`src/rtl/nora_dma_master.sv`:
```
// Block COPY/FILL initiator on the NORA slave bus.
// A single FSM issues single-cycle read/write requests and registers every output.
module nora_dma_master #(
  parameter int AW = 16,
  parameter int LW = 16
) (
  input  logic          clk,
  input  logic          reset,
  input  logic          cmd_start_i,
  input  logic          cmd_fill_i,
  input  logic [AW-1:0] cmd_src_i,
  input  logic [AW-1:0] cmd_dst_i,
  input  logic [LW-1:0] cmd_len_i,
  input  logic [7:0]    cmd_pattern_i,
  input  logic          cmd_abort_i,
  output logic          busy_o,
  output logic          done_o,
  output logic          aborted_o,
  output logic [AW-1:0] mst_addr_o,
  output logic [7:0]    mst_datawr_o,
  output logic          mst_datawr_valid_o,
  input  logic [7:0]    mst_datard_i,
  output logic          mst_req_o,
  output logic          mst_rwn_o
);

  typedef enum logic [2:0] {S_IDLE, S_RD, S_RW, S_WR, S_FIN} state_t;

  state_t        state_q, state_d;
  logic [AW-1:0] src_q, src_d, dst_q, dst_d;
  logic [LW-1:0] cnt_q, cnt_d;
  logic          fill_q, fill_d;
  logic [7:0]    pat_q, pat_d;
  logic          busy_q, busy_d, done_q, done_d, aborted_q, aborted_d;
  logic          req_q, req_d, rwn_q, rwn_d, dv_q, dv_d;
  logic [AW-1:0] addr_q, addr_d;
  logic [7:0]    datawr_q, datawr_d;

  // Bus outputs default to their idle values every cycle; only the cycle
  // that enters RD or WR drives a request.
  always_comb begin
    state_d   = state_q;
    src_d     = src_q;
    dst_d     = dst_q;
    cnt_d     = cnt_q;
    fill_d    = fill_q;
    pat_d     = pat_q;
    busy_d    = busy_q;
    done_d    = 1'b0;
    aborted_d = 1'b0;
    req_d     = 1'b0;
    rwn_d     = 1'b1;
    dv_d      = 1'b0;
    addr_d    = '0;
    datawr_d  = 8'h00;

    if (cmd_abort_i && (state_q == S_RD || state_q == S_RW || state_q == S_WR)) begin
      state_d   = S_IDLE;
      busy_d    = 1'b0;
      aborted_d = 1'b1;
    end else begin
      case (state_q)
        S_IDLE: begin
          if (cmd_start_i) begin
            src_d  = cmd_src_i;
            dst_d  = cmd_dst_i;
            cnt_d  = cmd_len_i;
            fill_d = cmd_fill_i;
            pat_d  = cmd_pattern_i;
            busy_d = 1'b1;
            if (cmd_len_i == '0) begin
              state_d = S_FIN;
              done_d  = 1'b1;
            end else if (cmd_fill_i) begin
              state_d  = S_WR;
              req_d    = 1'b1;
              rwn_d    = 1'b0;
              dv_d     = 1'b1;
              addr_d   = cmd_dst_i;
              datawr_d = cmd_pattern_i;
            end else begin
              state_d = S_RD;
              req_d   = 1'b1;
              addr_d  = cmd_src_i;
            end
          end
        end
        S_RD: state_d = S_RW;
        S_RW: begin
          // Slave data is valid during RW; it becomes the write data of the next cycle.
          state_d  = S_WR;
          req_d    = 1'b1;
          rwn_d    = 1'b0;
          dv_d     = 1'b1;
          addr_d   = dst_q;
          datawr_d = mst_datard_i;
        end
        S_WR: begin
          if (!fill_q) src_d = src_q + AW'(1);
          dst_d = dst_q + AW'(1);
          cnt_d = cnt_q - LW'(1);
          if (cnt_q == LW'(1)) begin
            state_d = S_FIN;
            busy_d  = 1'b0;
            done_d  = 1'b1;
          end else if (fill_q) begin
            state_d  = S_WR;
            req_d    = 1'b1;
            rwn_d    = 1'b0;
            dv_d     = 1'b1;
            addr_d   = dst_q + AW'(1);
            datawr_d = pat_q;
          end else begin
            state_d = S_RD;
            req_d   = 1'b1;
            addr_d  = src_q + AW'(1);
          end
        end
        S_FIN: begin
          state_d = S_IDLE;
          busy_d  = 1'b0;
        end
        default: state_d = S_IDLE;
      endcase
    end
  end

  always_ff @(posedge clk) begin
    if (reset) begin
      state_q   <= S_IDLE;
      src_q     <= '0;
      dst_q     <= '0;
      cnt_q     <= '0;
      fill_q    <= 1'b0;
      pat_q     <= 8'h00;
      busy_q    <= 1'b0;
      done_q    <= 1'b0;
      aborted_q <= 1'b0;
      req_q     <= 1'b0;
      rwn_q     <= 1'b1;
      dv_q      <= 1'b0;
      addr_q    <= '0;
      datawr_q  <= 8'h00;
    end else begin
      state_q   <= state_d;
      src_q     <= src_d;
      dst_q     <= dst_d;
      cnt_q     <= cnt_d;
      fill_q    <= fill_d;
      pat_q     <= pat_d;
      busy_q    <= busy_d;
      done_q    <= done_d;
      aborted_q <= aborted_d;
      req_q     <= req_d;
      rwn_q     <= rwn_d;
      dv_q      <= dv_d;
      addr_q    <= addr_d;
      datawr_q  <= datawr_d;
    end
  end

  assign busy_o             = busy_q;
  assign done_o             = done_q;
  assign aborted_o          = aborted_q;
  assign mst_req_o          = req_q;
  assign mst_rwn_o          = rwn_q;
  assign mst_datawr_valid_o = dv_q;
  assign mst_addr_o         = addr_q;
  assign mst_datawr_o       = datawr_q;

endmodule

```
`config.mk`:
```
export PLATFORM = ihp-sg13g2
export DESIGN_NAME = nora_dma_master
export DESIGN_NICKNAME = d
export VERILOG_FILES = /design/src/rtl/nora_dma_master.sv
export SDC_FILE = /design/constraint.sdc
export NUM_CORES = 1
export LEC_CHECK = 0
export BUFFER_PORTS_ARGS = -buffer_cell sg13g2_buf_4
export CORE_AREA = 22 22 153 182
export CTS_BUF_LIST = sg13g2_buf_2 sg13g2_buf_4 sg13g2_buf_8
export DETAILED_ROUTE_END_ITERATION = 7
export DIE_AREA = 0 0 175 204
export PLACE_DENSITY_LB_ADDON = 0.15
export SKIP_CTS_REPAIR_TIMING = 1
export SYNTH_ARGS = -nofsm -noshare
export SYNTH_HDL_FRONTEND = slang
export SYNTH_SLANG_ARGS = --single-unit
```
`constraint.sdc`:
```
create_clock -name clk -period 1.3 [get_ports clk]
set_input_delay 0.13 -clock clk [delete_from_list [all_inputs] [get_ports clk]]
set_output_delay 0.13 -clock clk [all_outputs]
set_load 0.05 [all_outputs]
```
`ihp-sg13g2_excerpts/config.mk`:
```
# Some lines of ihp-sg13g2/config.mk
# The design's config.mk overrides what is set with ?=.
export DONT_USE_CELLS += \
sg13g2_lgcp_1 \
sg13g2_sighold \
sg13g2_slgcp_1 \
sg13g2_dfrbp_2
export MIN_ROUTING_LAYER    ?= Metal2
export MAX_ROUTING_LAYER    ?= Metal5
```
`ihp-sg13g2_excerpts/tech.lef`:
```
# Some lines of ihp-sg13g2/lef/sg13g2_tech.lef
LAYER Metal2
  TYPE ROUTING ;
  DIRECTION VERTICAL ;
  PITCH 0.48 ;
  WIDTH 0.20 ;
END Metal2
LAYER Metal3
  TYPE ROUTING ;
  DIRECTION HORIZONTAL ;
  PITCH 0.42 ;
  WIDTH 0.20 ;
END Metal3
LAYER Metal4
  TYPE ROUTING ;
  DIRECTION VERTICAL ;
  PITCH 0.48 ;
  WIDTH 0.20 ;
END Metal4
LAYER Metal5
  TYPE ROUTING ;
  DIRECTION HORIZONTAL ;
  PITCH 0.42 ;
  WIDTH 0.20 ;
END Metal5
# Some lines of ihp-sg13g2/lef/sg13g2_stdcell.lef
SITE CoreSite
  CLASS CORE ;
  SIZE 0.48 BY 3.78 ;
END CoreSite
```
`ihp-sg13g2_excerpts/setRC.tcl`:
```
# Some lines of ihp-sg13g2/setRC.tcl
# kohm/um and pF/um, for estimates until the routed wires are extracted.
set_layer_rc -layer Metal2 -resistance 2.53519E-03 -capacitance 1.69121E-04
set_layer_rc -layer Metal3 -resistance 1.54329E-03 -capacitance 1.82832E-04
set_layer_rc -layer Metal4 -resistance 6.31424E-04 -capacitance 1.66454E-04
set_layer_rc -layer Metal5 -resistance 6.84051E-04 -capacitance 8.57431E-05
set_wire_rc -signal -resistance 2.07259E-03 -capacitance 1.73072E-04
set_wire_rc -clock -resistance 2.48603E-03 -capacitance 1.44812E-04
```
`ihp-sg13g2_excerpts/cells.lib`:
```
/* Parts of the Liberty data used for synthesis and timing (excerpt, values as in the source).
   Cells: for some kinds of gate, the type with the most total area after synthesis of run 1. It
   also covers part of the worst setup path after synthesis of run 1. Some of that path's arcs have
   their delay table, in full. Of an arc's conditions, only those that set its delay on the path are
   kept. Everything else is left out. */
/* ihp-sg13g2/lib/sg13g2_stdcell_typ_1p20V_25C.lib */
library (sg13g2_stdcell_typ_1p20V_25C) {
  delay_model : table_lookup;
  capacitive_load_unit (1,pf);
  leakage_power_unit : "1pW";
  time_unit : "1ns";
  voltage_unit : "1V";
  nom_temperature : 25;
  nom_voltage : 1.2;
  operating_conditions (sg13g2_stdcell_typ_1p20V_25C) {
    process : 1;
    temperature : 25;
    voltage : 1.2;
  }
  lu_table_template (TIMING_DELAY_7x7ds1) {
    variable_1 : input_net_transition;
    variable_2 : total_output_net_capacitance;
  }
  cell (sg13g2_a21o_1) {
    area : 12.7008;
    pin (X) {
      direction : "output";
      function : "((A1*A2)+B1)";
      max_capacitance : 0.3;
      timing () {
        related_pin : "A1";
        timing_sense : positive_unate;
        timing_type : combinational;
        when : "!B1";
        cell_fall (TIMING_DELAY_7x7ds1) {
          index_1 ("0.0186, 0.0966, 0.174, 0.3294, 0.6408, 1.263, 2.5074");
          index_2 ("0.001, 0.0234, 0.039, 0.0648, 0.108, 0.18, 0.3");
          values ( \
            "0.0920313, 0.15567, 0.191379, 0.249237, 0.345431, 0.50541, 0.771917", \
            "0.121914, 0.18623, 0.222115, 0.27992, 0.376049, 0.536137, 0.802504", \
            "0.142003, 0.208081, 0.244239, 0.302252, 0.39852, 0.558587, 0.824769", \
            "0.171254, 0.24099, 0.277612, 0.336056, 0.432499, 0.592608, 0.85904", \
            "0.209216, 0.28636, 0.324124, 0.382978, 0.479533, 0.63979, 0.906487", \
            "0.254496, 0.345753, 0.386177, 0.447115, 0.543385, 0.703412, 0.970003", \
            "0.310362, 0.422948, 0.468375, 0.53322, 0.633791, 0.795325, 1.06228" \
          );
        }
      }
    }
    pin (A1) {
      direction : "input";
      capacitance : 0.00271758;
      rise_capacitance : 0.00270998;
      fall_capacitance : 0.00272519;
    }
    pin (A2) {
      direction : "input";
      capacitance : 0.00280734;
      rise_capacitance : 0.00285139;
      fall_capacitance : 0.00276328;
    }
    pin (B1) {
      direction : "input";
      capacitance : 0.00263163;
      rise_capacitance : 0.00269596;
      fall_capacitance : 0.00256731;
    }
  }
  cell (sg13g2_a22oi_1) {
    area : 10.8486;
    cell_leakage_power : 138.865;
    pin (Y) {
      direction : "output";
      function : "!((A1*A2)+(B1*B2))";
      max_capacitance : 0.3;
    }
    pin (A1) {
      direction : "input";
      capacitance : 0.00310361;
      rise_capacitance : 0.00308057;
      fall_capacitance : 0.00312665;
    }
    pin (A2) {
      direction : "input";
      capacitance : 0.00309569;
      rise_capacitance : 0.00314706;
      fall_capacitance : 0.00304433;
    }
    pin (B1) {
      direction : "input";
      capacitance : 0.00303787;
      rise_capacitance : 0.00317505;
      fall_capacitance : 0.0029007;
    }
    pin (B2) {
      direction : "input";
      capacitance : 0.00301539;
      rise_capacitance : 0.00307879;
      fall_capacitance : 0.002952;
    }
  }
  cell (sg13g2_dfrbpq_1) {
    area : 48.9888;
    cell_leakage_power : 510.516;
    pin (Q) {
      direction : "output";
      function : "IQ";
      max_capacitance : 0.3;
    }
    pin (CLK) {
      direction : "input";
      capacitance : 0.00276968;
      rise_capacitance : 0.00296935;
      fall_capacitance : 0.00253673;
    }
    pin (D) {
      direction : "input";
      capacitance : 0.00141962;
      rise_capacitance : 0.00140953;
      fall_capacitance : 0.00142972;
    }
    pin (RESET_B) {
      direction : "input";
      capacitance : 0.00508666;
      rise_capacitance : 0.00509659;
      fall_capacitance : 0.00507838;
    }
    ff (IQ,IQN) {
      clear : "RESET_B'";
      clocked_on : "CLK";
      next_state : "D";
    }
  }
  cell (sg13g2_nand2_1) {
    area : 7.2576;
    cell_leakage_power : 81.2456;
    pin (Y) {
      direction : "output";
      function : "!(A*B)";
      max_capacitance : 0.3;
    }
    pin (A) {
      direction : "input";
      capacitance : 0.00288593;
      rise_capacitance : 0.00292764;
      fall_capacitance : 0.00284422;
    }
    pin (B) {
      direction : "input";
      capacitance : 0.00297812;
      rise_capacitance : 0.00309603;
      fall_capacitance : 0.0028602;
    }
  }
  cell (sg13g2_nand3_1) {
    area : 9.072;
    pin (Y) {
      direction : "output";
      function : "!(A*B*C)";
      max_capacitance : 0.3;
      timing () {
        related_pin : "B";
        timing_sense : negative_unate;
        timing_type : combinational;
        cell_fall (TIMING_DELAY_7x7ds1) {
          index_1 ("0.0186, 0.0966, 0.174, 0.3294, 0.6408, 1.263, 2.5074");
          index_2 ("0.001, 0.0234, 0.039, 0.0648, 0.108, 0.18, 0.3");
          values ( \
            "0.0533148, 0.188643, 0.281644, 0.435409, 0.692412, 1.12095, 1.83511", \
            "0.0793009, 0.223065, 0.316535, 0.470481, 0.727995, 1.15692, 1.87092", \
            "0.0964369, 0.254611, 0.349713, 0.504202, 0.761771, 1.19054, 1.9057", \
            "0.119542, 0.308527, 0.411013, 0.569884, 0.82877, 1.25777, 1.97299", \
            "0.151558, 0.395689, 0.514605, 0.689952, 0.960926, 1.39386, 2.10871", \
            "0.19783, 0.52577, 0.675432, 0.886294, 1.19177, 1.65365, 2.38264", \
            "0.268195, 0.709684, 0.911292, 1.18024, 1.55747, 2.09096, 2.88425" \
          );
        }
      }
    }
    pin (A) {
      direction : "input";
      capacitance : 0.00287977;
      rise_capacitance : 0.00291574;
      fall_capacitance : 0.0028438;
    }
    pin (B) {
      direction : "input";
      capacitance : 0.00300949;
      rise_capacitance : 0.00311491;
      fall_capacitance : 0.00290407;
    }
    pin (C) {
      direction : "input";
      capacitance : 0.00297917;
      rise_capacitance : 0.00310025;
      fall_capacitance : 0.00285809;
    }
  }
  cell (sg13g2_nor2_1) {
    area : 7.2576;
    cell_leakage_power : 82.9235;
    pin (Y) {
      direction : "output";
      function : "!(A+B)";
      max_capacitance : 0.3;
    }
    pin (A) {
      direction : "input";
      capacitance : 0.00304068;
      rise_capacitance : 0.00301218;
      fall_capacitance : 0.00306918;
    }
    pin (B) {
      direction : "input";
      capacitance : 0.00291906;
      rise_capacitance : 0.00299277;
      fall_capacitance : 0.00284534;
    }
  }
  cell (sg13g2_o21ai_1) {
    area : 9.072;
    cell_leakage_power : 126.64;
    pin (Y) {
      direction : "output";
      function : "!((A1+A2)*B1)";
      max_capacitance : 0.3;
    }
    pin (A1) {
      direction : "input";
      capacitance : 0.00337155;
      rise_capacitance : 0.00346418;
      fall_capacitance : 0.00327892;
    }
    pin (A2) {
      direction : "input";
      capacitance : 0.0033406;
      rise_capacitance : 0.00352754;
      fall_capacitance : 0.00315366;
    }
    pin (B1) {
      direction : "input";
      capacitance : 0.00320963;
      rise_capacitance : 0.00329962;
      fall_capacitance : 0.00311964;
    }
  }
}
```
Yosys cells after proc, flatten, opt, wreduce, memory -nomap -nowiden
Cells that the tools add are included.
{ "word_totals": {"wordCells": 87, "out_inout_bits": 30, "in_bits": 69, "regBits": 90} }
{ "op_classes": {"n_reduce_logical": 12, "mux": 49, "addsub": 3, "n_eq_ne": 8, "n_bitwise": 1} }
{ "op_table": {"columns": ["cell", "n"], "rows": [
  ["$mux W16", 9],
  ["$pmux W16 S2", 3],
  ["$pmux W16 S3", 1],
  ["$mux W8", 5],
  ["$add A16 B1 Y16 const B", 2],
  ["$pmux W8 S3", 1],
  ["$mux W1", 19],
  ["$eq A16 B1 Y1 const B", 1],
  ["$logic_not A16 Y1", 1],
  ["$sub A16 B1 Y16 const B", 1],
  ["$pmux W1 S3", 4],
  ["$pmux W3 S4", 1],
  ["$mux W3", 3],
  ["$reduce_and A3 Y1", 3],
  ["$eq A3 B2 Y1 const B", 2],
  ["$mux W2", 2],
  ["$ne A2 B2 Y1 const B", 2],
  ["$reduce_and A4 Y1", 1],
  ["$eq A3 B1 Y1 const B", 1],
  ["$eq A3 B3 Y1 const B", 1],
  ["$logic_not A3 Y1", 1],
  ["$reduce_bool A3 Y1", 1],
  ["$logic_or A1 B1 Y1", 2],
  ["$ne A2 B1 Y1 const B", 1],
  ["other kinds (5)", 5]
]} }

Longest topological paths before layout
Gate-level depths: netlist of run 1.
{ "depth": {"depth_word": 6, "mapped_depth": 10, "ltp_nobuf": 6} }

Least setup slack after synthesis of run 1
OpenSTA, ideal clock, no wires.
{ "synth_timing": {"kind": "register to register", "start": "register src_q[1]", "end": "register addr_q[13] (netlist: mst_addr_o[13])", "stages_incl_launch_ff": 9, "arrival_ns": 1.209, "setup_time_ns": 0.119, "path_slack_ns": -0.028, "path_buffers": 2, "required_ns": 1.181, "cell_sequence": "dfrbpq_1 -> buf_16 -> nand3_1 -> buf_4 -> nor4_2 -> nand3_1 -> mux2_1 -> o21ai_1 -> a21o_1"} }
{ "synth_between": {"elab_chain_len": 4} }
{ "synth_lines": {"columns": ["element", "line", "source"], "rows": [
  ["from (decl)", "30", "logic [AW-1:0] src_q, src_d, dst_q, dst_d;"],
  ["from (signal assigned)", "146", "src_q <= src_d;"],
  ["$add A16 B1 Y16", "116", "addr_d = src_q + AW'(1);"],
  ["$mux W16", "106", "end else if (fill_q) begin"],
  ["$mux W16", "102", "if (cnt_q == LW'(1)) begin"],
  ["$pmux W16 S3", "62", "case (state_q)"],
  ["to (signal assigned)", "157", "addr_q <= addr_d;"],
  ["to (decl)", "36", "logic [AW-1:0] addr_q, addr_d;"]
]} }
No other way between the ends.
A chain may end at the register's enable or synchronous reset.

Worst setup path in the final report of run 1
{ "layout_timing": {"start": "register cnt_q[11]", "end": "register addr_q[10] (netlist: mst_addr_o[10])"} }
{ "layout_between": {"elab_chain_len": 3} }
{ "layout_lines": {"columns": ["element", "line", "source"], "rows": [
  ["from (decl)", "31", "logic [LW-1:0] cnt_q, cnt_d;"],
  ["from (signal assigned)", "148", "cnt_q <= cnt_d;"],
  ["$eq A16 B1 Y1", "102", null],
  ["$mux W16", "102", null],
  ["$pmux W16 S3", "62", null]
]} }
No other way between the ends.

The excerpt's cells in the synthesized netlist of run 1
{ "synth_cells_by_type": {"columns": ["cell_type", "n", "area_um2"], "rows": [
  ["dfrbpq_1", 90, 4409.0],
  ["o21ai_1", 72, 653.2],
  ["a22oi_1", 59, 640.1],
  ["nand2_1", 75, 544.3],
  ["nor2_1", 63, 457.2],
  ["a21o_1", 23, 292.1],
  ["nand3_1", 23, 208.7],
  ["types not in the excerpt (29)", 322, 3420.1],
  ["all cells", 727, 10624.7]
]} }

Cell delays on the worst setup path before layout of run 1
OpenSTA, ideal clock, no wires.
{ "synth_path_start": {"kind": "register to register", "launch_clk_at_ns": 0.0000} }
{ "synth_path_arcs": {"columns": ["cell_type", "pins", "edge_in_out", "input_slew_ns", "fanout", "output_load_pF", "arc_delay_ns"], "rows": [
  ["dfrbpq_1", "CLK->Q", "rise->rise", 0.0000, 1, 0.0173, 0.1948],
  ["buf_16", "A->X", "rise->rise", 0.0798, 7, 0.0231, 0.0900],
  ["nand3_1", "B->Y", "rise->fall", 0.0226, 1, 0.0036, 0.0701],
  ["buf_4", "A->X", "fall->fall", 0.0547, 5, 0.0199, 0.0930],
  ["nor4_2", "B->Y", "fall->rise", 0.0313, 8, 0.0269, 0.2660],
  ["nand3_1", "C->Y", "rise->fall", 0.2867, 3, 0.0103, 0.1859],
  ["mux2_1", "S->X", "fall->rise", 0.1300, 1, 0.0033, 0.1649],
  ["o21ai_1", "B1->Y", "rise->fall", 0.0334, 1, 0.0027, 0.0421],
  ["a21o_1", "A1->X", "fall->fall", 0.0411, 1, 0.0014, 0.1019]
]} }
{ "synth_capture": {"arrival_ns": 1.2087, "required_ns": 1.1812, "path_slack_ns": -0.0275} }

==> results of run 1 <==
==> area by class of cell <==
class / instances / area [um^2]
Inverter: 20 / 111
Tie cell: 90 / 653
Timing Repair Buffer: 295 / 3330
Clock buffer: 17 / 401
Sequential cell: 90 / 4410
Clock inverter: 6 / 32.7
Fill cell: 1018 / 6320
Multi-Input combinational cell: 540 / 5480
==> registers in the layout, summed over array words and instances (netlist names) <==
name                flops
cnt_q                  16
dst_q                  16
mst_addr_o             16
src_q                  16
mst_datawr_o            8
pat_q                   8
state_q                 3
aborted_o               1
busy_o                  1
done_o                  1
fill_q                  1
mst_datawr_valid_o      1
mst_req_o               1
mst_rwn_o               1
==> cell families (layout without fill, tap and decap cells) <==
group / after synthesis / after routing / synth area share
compound gates: 232 / 232 / 0.221
xor+xnor: 20 / 20 / 0.0273
buf+inv: 96 / 338 / 0.0833
flops: 90 / 90 / 0.415
mux: 20 / 20 / 0.0342
other cells: 1 / 90 / 0.000683
simple gates: 268 / 268 / 0.219
==> routing by layer <==
layer	global-route usage	wire, um	vias up
Metal1	-	-	3215
Metal2	0.253	13900	2891
Metal3	0.146	11100	262
Metal4	0.00330	1600	0
Metal5	0	0	-
==> metrics by stage <==
stage | hold WS (ps) | cells | setup slack, ps | total power [mW]
after floorplan | 220 | 816 | 15.6 | 5.16
after global placement | 278 | 1013 | -143 | 5.71
after detailed placement | 287 | 1015 | -161 | 5.76
after CTS | 57.4 | 1038 | -128 | 7.46
after global routing | 53.3 | 1058 | -109 | 7.87
final | 67.1 | 1058 | -11.8 | 7.58
==> worst max-delay path, stage by stage, from the launching register on <==
cell      delay [ps]
dfrbpq_1         190
nor3_2           130
and4_2           250
and2_2           160
buf_4            130
nor4_2            50
a221oi_1         140
a21oi_1          130
==> cell usage after synthesis, types with 2 or more instances <==
library cell	count
nand3_1	23
buf_16	2
nor2b_1	4
inv_1	19
and2_1	17
nand4_1	4
nor3_2	3
buf_4	6
dfrbpq_1	90
and3_1	5
or2_1	5
xor2_1	6
a21o_1	23
a21oi_1	68
buf_8	4
nor2_2	2
and4_1	2
o21ai_1	72
nand2_1	75
nand3b_1	4
nor4_2	3
nor3_1	32
a221oi_1	10
xnor2_1	14
nand2b_1	14
nor2_1	63
buf_2	21
mux2_1	20
nor4_1	9
a22oi_1	59
buf_1	43
==> worst max path at each step <==
stage,end,cells after the start,startpoint
final,mst_addr_o[10],7,cnt_q[11]
after detailed placement,mst_datawr_o[3],8,cmd_len_i[3]
after CTS,cnt_q[6],8,state_q[1]
after global placement,mst_addr_o[7],8,cmd_len_i[3]
after global routing,cnt_q[12],8,cnt_q[4]
after floorplan,mst_addr_o[13],8,src_q[1]
==> power by group through the flow <==
stage / clock network, mW / logic (mW) / registers, mW
floorplan: 0 / 0.845 / 4.31
global placement: 0 / 1.51 / 4.21
detailed placement: 0 / 1.54 / 4.21
CTS: 1.73 / 1.55 / 4.18
global route: 1.84 / 1.83 / 4.20
finish: 1.70 / 1.70 / 4.19
==> cell usage in the layout (no fill, tap or decap), types with 2 or more instances in the layout <==
cell,n
buf_1,130
nor2b_1,3
nor4_2,4
nand3b_1,4
xnor2_1,14
nand2b_1,13
nor2_2,6
or2_1,4
and2_1,14
a21oi_1,66
a21o_1,22
nand2_1,75
buf_4,111
a221oi_1,10
o21ai_1,72
nand4_1,4
inv_1,25
dfrbpq_1,89
and2_2,3
xor2_1,6
buf_2,36
nor3_1,19
nor4_1,8
tiehi,90
and3_1,5
nand3_1,23
mux2_1,20
a22oi_1,59
a21oi_2,2
nor3_2,16
buf_8,34
nor2_1,59
==> results.md, run 1 <==
* CP Class: flip-flop to flip-flop
* Post-Syn Area at between 10000 and 15000 um^2
* Share of layout cells above drive strength 1 at 0.209
* Clock slew at reported path FFs at about 30 ps
* Inserted Clock Buffers at 17
* Reg power frac at 0.552
* Routed via count at between 6000 and 7000
* Die area at 35700 um^2
* VDD IR max at 8.80 mV
* Routability Congestion at 0.550
* Synth top area cells: dfrbpq_1 (41%), o21ai_1 (6.1%), a22oi_1 (6.0%)
* Site row count at 42
* Via density at around 6
* Hold Path Depth at 2
* Mean post-synth cell area at 14.6 um^2
* HP Start: reset
* Largest net degree at the start of global routing at 17
* Sw Ratio at 0.236
* Synth Register Bits at 90
* Final Setup Violations at 2
* Synth cell types at 36
* Final Instance Area at 14400 um^2
* Violated checks: fanout limit, setup timing
* Clock skew at approximately 5.5 ps
* CP Launch Type: flip-flop
* CP endpoint kind: flip-flop
* MaxCap Viol Count at 0
* P_leak at 492 nW
* Die Ht at roughly 200 um
* Reg2Reg Depth at 7
* Fin crit period at 1310 ps
* Crit Path Max Fanout at 4
* Post-synth top area cell: dfrbpq_1
* Worst-margin pin slew at 272 ps
* Total core area at 20700 um^2
* Critical Path RT at 1400 ps
* First-pass DRT Iterations at 4
* Yosys Warn Count at 1
* P_int at 5.79 mW
* Final worst path period share at 1.01
* Gate Count Post-Synth at 727
* Avg WL per Cell at 25.2 um
* Antenna-violating nets left at 0
* Vias in the first global route at 5981
* CTS tree: built
* Crit Reg-Reg Startpoint: cnt_q[11]
* Comb pwr share at 0.224
* RSZ-0062 raised after global routing: yes
* Nets at 1123
* Finished Core Util at 0.695
* Placed Area at 13400 um^2
* GRT Total Usage at 0.0974
* Initial antenna violation count at 0
* Synthesis-to-layout area growth at 35.6%
* Port bufs at 98
* # DRC at 0
* Clock power frac at 0.224
* Status: complete, but fails checks
* GR Overflow Total at 0
* Clock Latency Late Sink at 230 ps
* Detail Placement HPWL at 21.5 mm
* P per Cell Area at 526 nW/um^2
* Max Slew Vio Count at 0
* Starting Density at 0.513
* Max-fanout violation count at 1
* Total negative slack at -12.4 ps
* First-pass GRT wire length at approximately 40 mm
* Final Hold Viols at 0
* FF-to-FF setup slack at -10 ps
* Clock sink count at 90
* Hold Crit Class: input port to flip-flop
* Top FF cell, synth: dfrbpq_1
* Final wirelength at between 20 and 30 mm
* Register area share after synthesis at 0.415
* Reg-to-reg endpoint: mst_addr_o[10]
* Ant. Diodes at 0
* Clk buf depth at 2
* 1st-iter DRT viols at 426
* Hold Path End: cnt_q[13]
* Slew headroom at 0.891
* Final worst slack at -11.8 ps
* Critical Path AT at approximately 1400 ps
* # IOs at 99
* Net Sw Power at between 1.5 and 2 mW
* Die span in x at about 180 um
* Root Driver: buf_8
* Number of H-tree levels at 4
* Achievable Freq at 762 MHz
* Yosys top cell area share at 0.415
* # Taps at 0
(Power assumes the default switching activity.)
==> run 2, diff against run 1 <==
CELL_PAD_IN_SITES_DETAIL_PLACEMENT = 1   (was not set)
CELL_PAD_IN_SITES_GLOBAL_PLACEMENT = 2   (was not set)
CORE_AREA = 22 22 170 203   (was 22 22 153 182)
DIE_AREA = 0 0 192 225   (was 0 0 175 204)
clock period = 1.6 ns   (was 1.3 ns; I/O delays follow)
==> results.md, run 2 (same netlist as run 1, synthesis figures left out) <==
* Number of H-tree levels at 4 (unchanged)
* Worst path cell trace: nand3b_1 -> buf_1 -> buf_2 -> buf_2 -> buf_1 -> nor2_1 -> a22oi_1 -> nand2b_1 -> a21oi_1
* Routability Congestion at 0.535 (-2.7%)
* Synthesis-to-layout area growth at 24.8%
* Worst path slowest cell: dfrbpq_1
* FF-to-FF setup slack at 100 ps (+110 ps)
* Clk buf depth at 2 (unchanged)
* Inst Count DP at 948 (-6.6%)
* Slowest Stage Delay on Critical Path at 270 ps (+20 ps)
* Detail Placement HPWL at 23.1 mm (+7.5%)
* CP Launch Type: flip-flop
* Most frequent cells in the layout: buf_4 (101), buf_1 (94), dfrbpq_1 (90), tiehi (90), nand2_1 (75)
* Critical Path RT at 1700 ps (+300 ps)
* Die span in x at 192 um (+9.7%)
* Status: complete, but fails checks
* GR Overflow Total at 0 (unchanged)
* Hold Path End: cnt_q[1]
* Non-filler cells, final at 971 (-8.2%)
* CP Class: flip-flop to flip-flop
* Initial antenna violation count at 0 (unchanged)
* Ant. Diodes at 0 (unchanged)
* Clock skew at 4.86 ps (-0.672 ps)
* Site row count at 47 (+12%)
* Max-fanout violation count at 1 (unchanged)
* Total core area at 26300 um^2 (+27%)
* Inserted Clock Buffers at 17 (unchanged)
* Largest net degree at the start of global routing at 17 (unchanged)
* Via density at 6.05 (+0.49%)
* Die area at 43200 um^2 (+21%)
* RSZ-0062 raised after global routing: no
* Final Setup Violations at 0 (-2)
* Critical Path AT at 1600 ps (+190 ps)
* Buf+Inv Stages, Crit Path at 4 (+3)
* Clock Latency Late Sink at 240 ps (about the same)
* Clock slew at reported path FFs at 30 ps (about the same)
* Max Slew Vio Count at 0 (unchanged)
* # IOs at 99 (unchanged)
* Fin crit period at 1500 ps (+188 ps)
* 1st-iter DRT viols at 348 (-18%)
* First-pass GRT wire length at 43.1 mm (+8.0%)
* Final Hold Viols at 0 (unchanged)
* Worst-margin pin slew at 370 ps (+97.6 ps)
* CP endpoint kind: flip-flop
* Final wirelength at 28.1 mm (+5.6%)
* Multi-input gate area at 5330 um^2 (-2.6%)
* Crit Reg-Reg Startpoint: state_q[1]
* Starting Density at 0.405 (-0.108)
* MaxCap Viol Count at 0 (unchanged)
* Reg-to-reg endpoint: cnt_q[13]
* CTS tree: built
* HP Start: reset
* Vias in the first global route at 6128 (+2.5%)
* Violated checks: fanout limit
* Reg2Reg Depth at 9 (+2)
* Achievable Freq at 667 MHz (-13%)
* P per Cell Area at 454 nW/um^2 (-14%)
* Share of layout cells above drive strength 1 at 0.147 (-0.0616)
* # fillers at 1888 (+85%)
* Hold Crit Class: input port to flip-flop
* Routed via count at 5873 (-7.8%)
* Clock sink count at 90 (unchanged)
* Final worst path period share at 0.937 (-0.0717)
* Die Ht at 225 um (+10%)
* P_leak at 785 nW (+60%)
* First-pass DRT Iterations at 4 (unchanged)
* Antenna-violating nets left at 0 (unchanged)
* GRT Total Usage at 0.0876 (-0.00982)
* Slew headroom at 0.852 (-0.0389)
* Hold Path Depth at 2 (unchanged)
* # DRC at 0 (unchanged)
* Nets at 1036 (-7.7%)
* Design Power at 6.02 mW (-21%)
* Port bufs at 98 (unchanged)
* Finished Core Util at 0.505 (-0.190)
* Avg WL per Cell at 28.9 um (+15%)
* # Taps at 0 (unchanged)
* Commonest non-fill, non-tap cell in the layout: buf_4
* Crit path max-delay family: buffers and inverters
* Crit Path Max Fanout at 8 (+4)
* Root Driver: buf_8
* Seq. cell area at 4410 um^2 (about the same)
* VDD IR max at 4.02 mV (-54%)
[run 2: cell types whose count changed in the layout (fill, tap and decap cells not counted), moves of 10 or more]
cell	previous run	this run
nor3_1	19	32
buf_8	34	21
buf_1	130	94
nor3_2	16	3
buf_4	111	101
buf_2	36	9
[run 2: how the worst max path moves through the flow]
stage	start	end	slack, ps	depth (start not counted)
floorplan	src_q[1]	mst_addr_o[13]	270	8
global placement	cnt_q[11]	mst_addr_o[6]	150	7
detailed placement	state_q[1]	dst_q[7]	-50	10
CTS	state_q[1]	dst_q[7]	-60	10
global route	state_q[0]	mst_addr_o[3]	5	8
finish	state_q[1]	cnt_q[13]	100	9
[run 2: layout make-up]
| class | instances | area share |
|---|---|---|
| repair buffers | 208 | 0.175 |
| clock buffers | 17 | 0.0302 |
| clock inverters | 6 | 0.00246 |
| flip-flops and latches | 90 | 0.332 |
| tie cells | 90 | 0.0492 |
| inverters | 20 | 0.00834 |
| multi-input cells | 540 | 0.402 |
[run 2: metal layers]
layer,share of wire,GRT usage,routed length [um]
Metal2,0.57,0.237,16000
Metal3,0.40,0.122,11200
Metal4,0.032,0.00410,908
Metal5,0,0,0
[run 2: through the flow]
step | setup TNS, ps | setup WS (ps) | area (um^2) | hold WS [ps]
finish | 0 | 100 | 13300 | 66.5
detailed placement | -86.1 | -48.3 | 12800 | 289
CTS | -168 | -62.6 | 13300 | 51.1
global route | 0 | 4.99 | 13300 | 46.8
floorplan | 0 | 272 | 11300 | 250
global placement | 0 | 145 | 12800 | 278
[run 2: power by group]
group	switching (mW)	total (mW)	internal, mW
Sequential	0.117	3.43	3.31
Combinational	0.707	1.19	0.484
Clock	0.615	1.40	0.786
Total	1.44	6.02	4.58
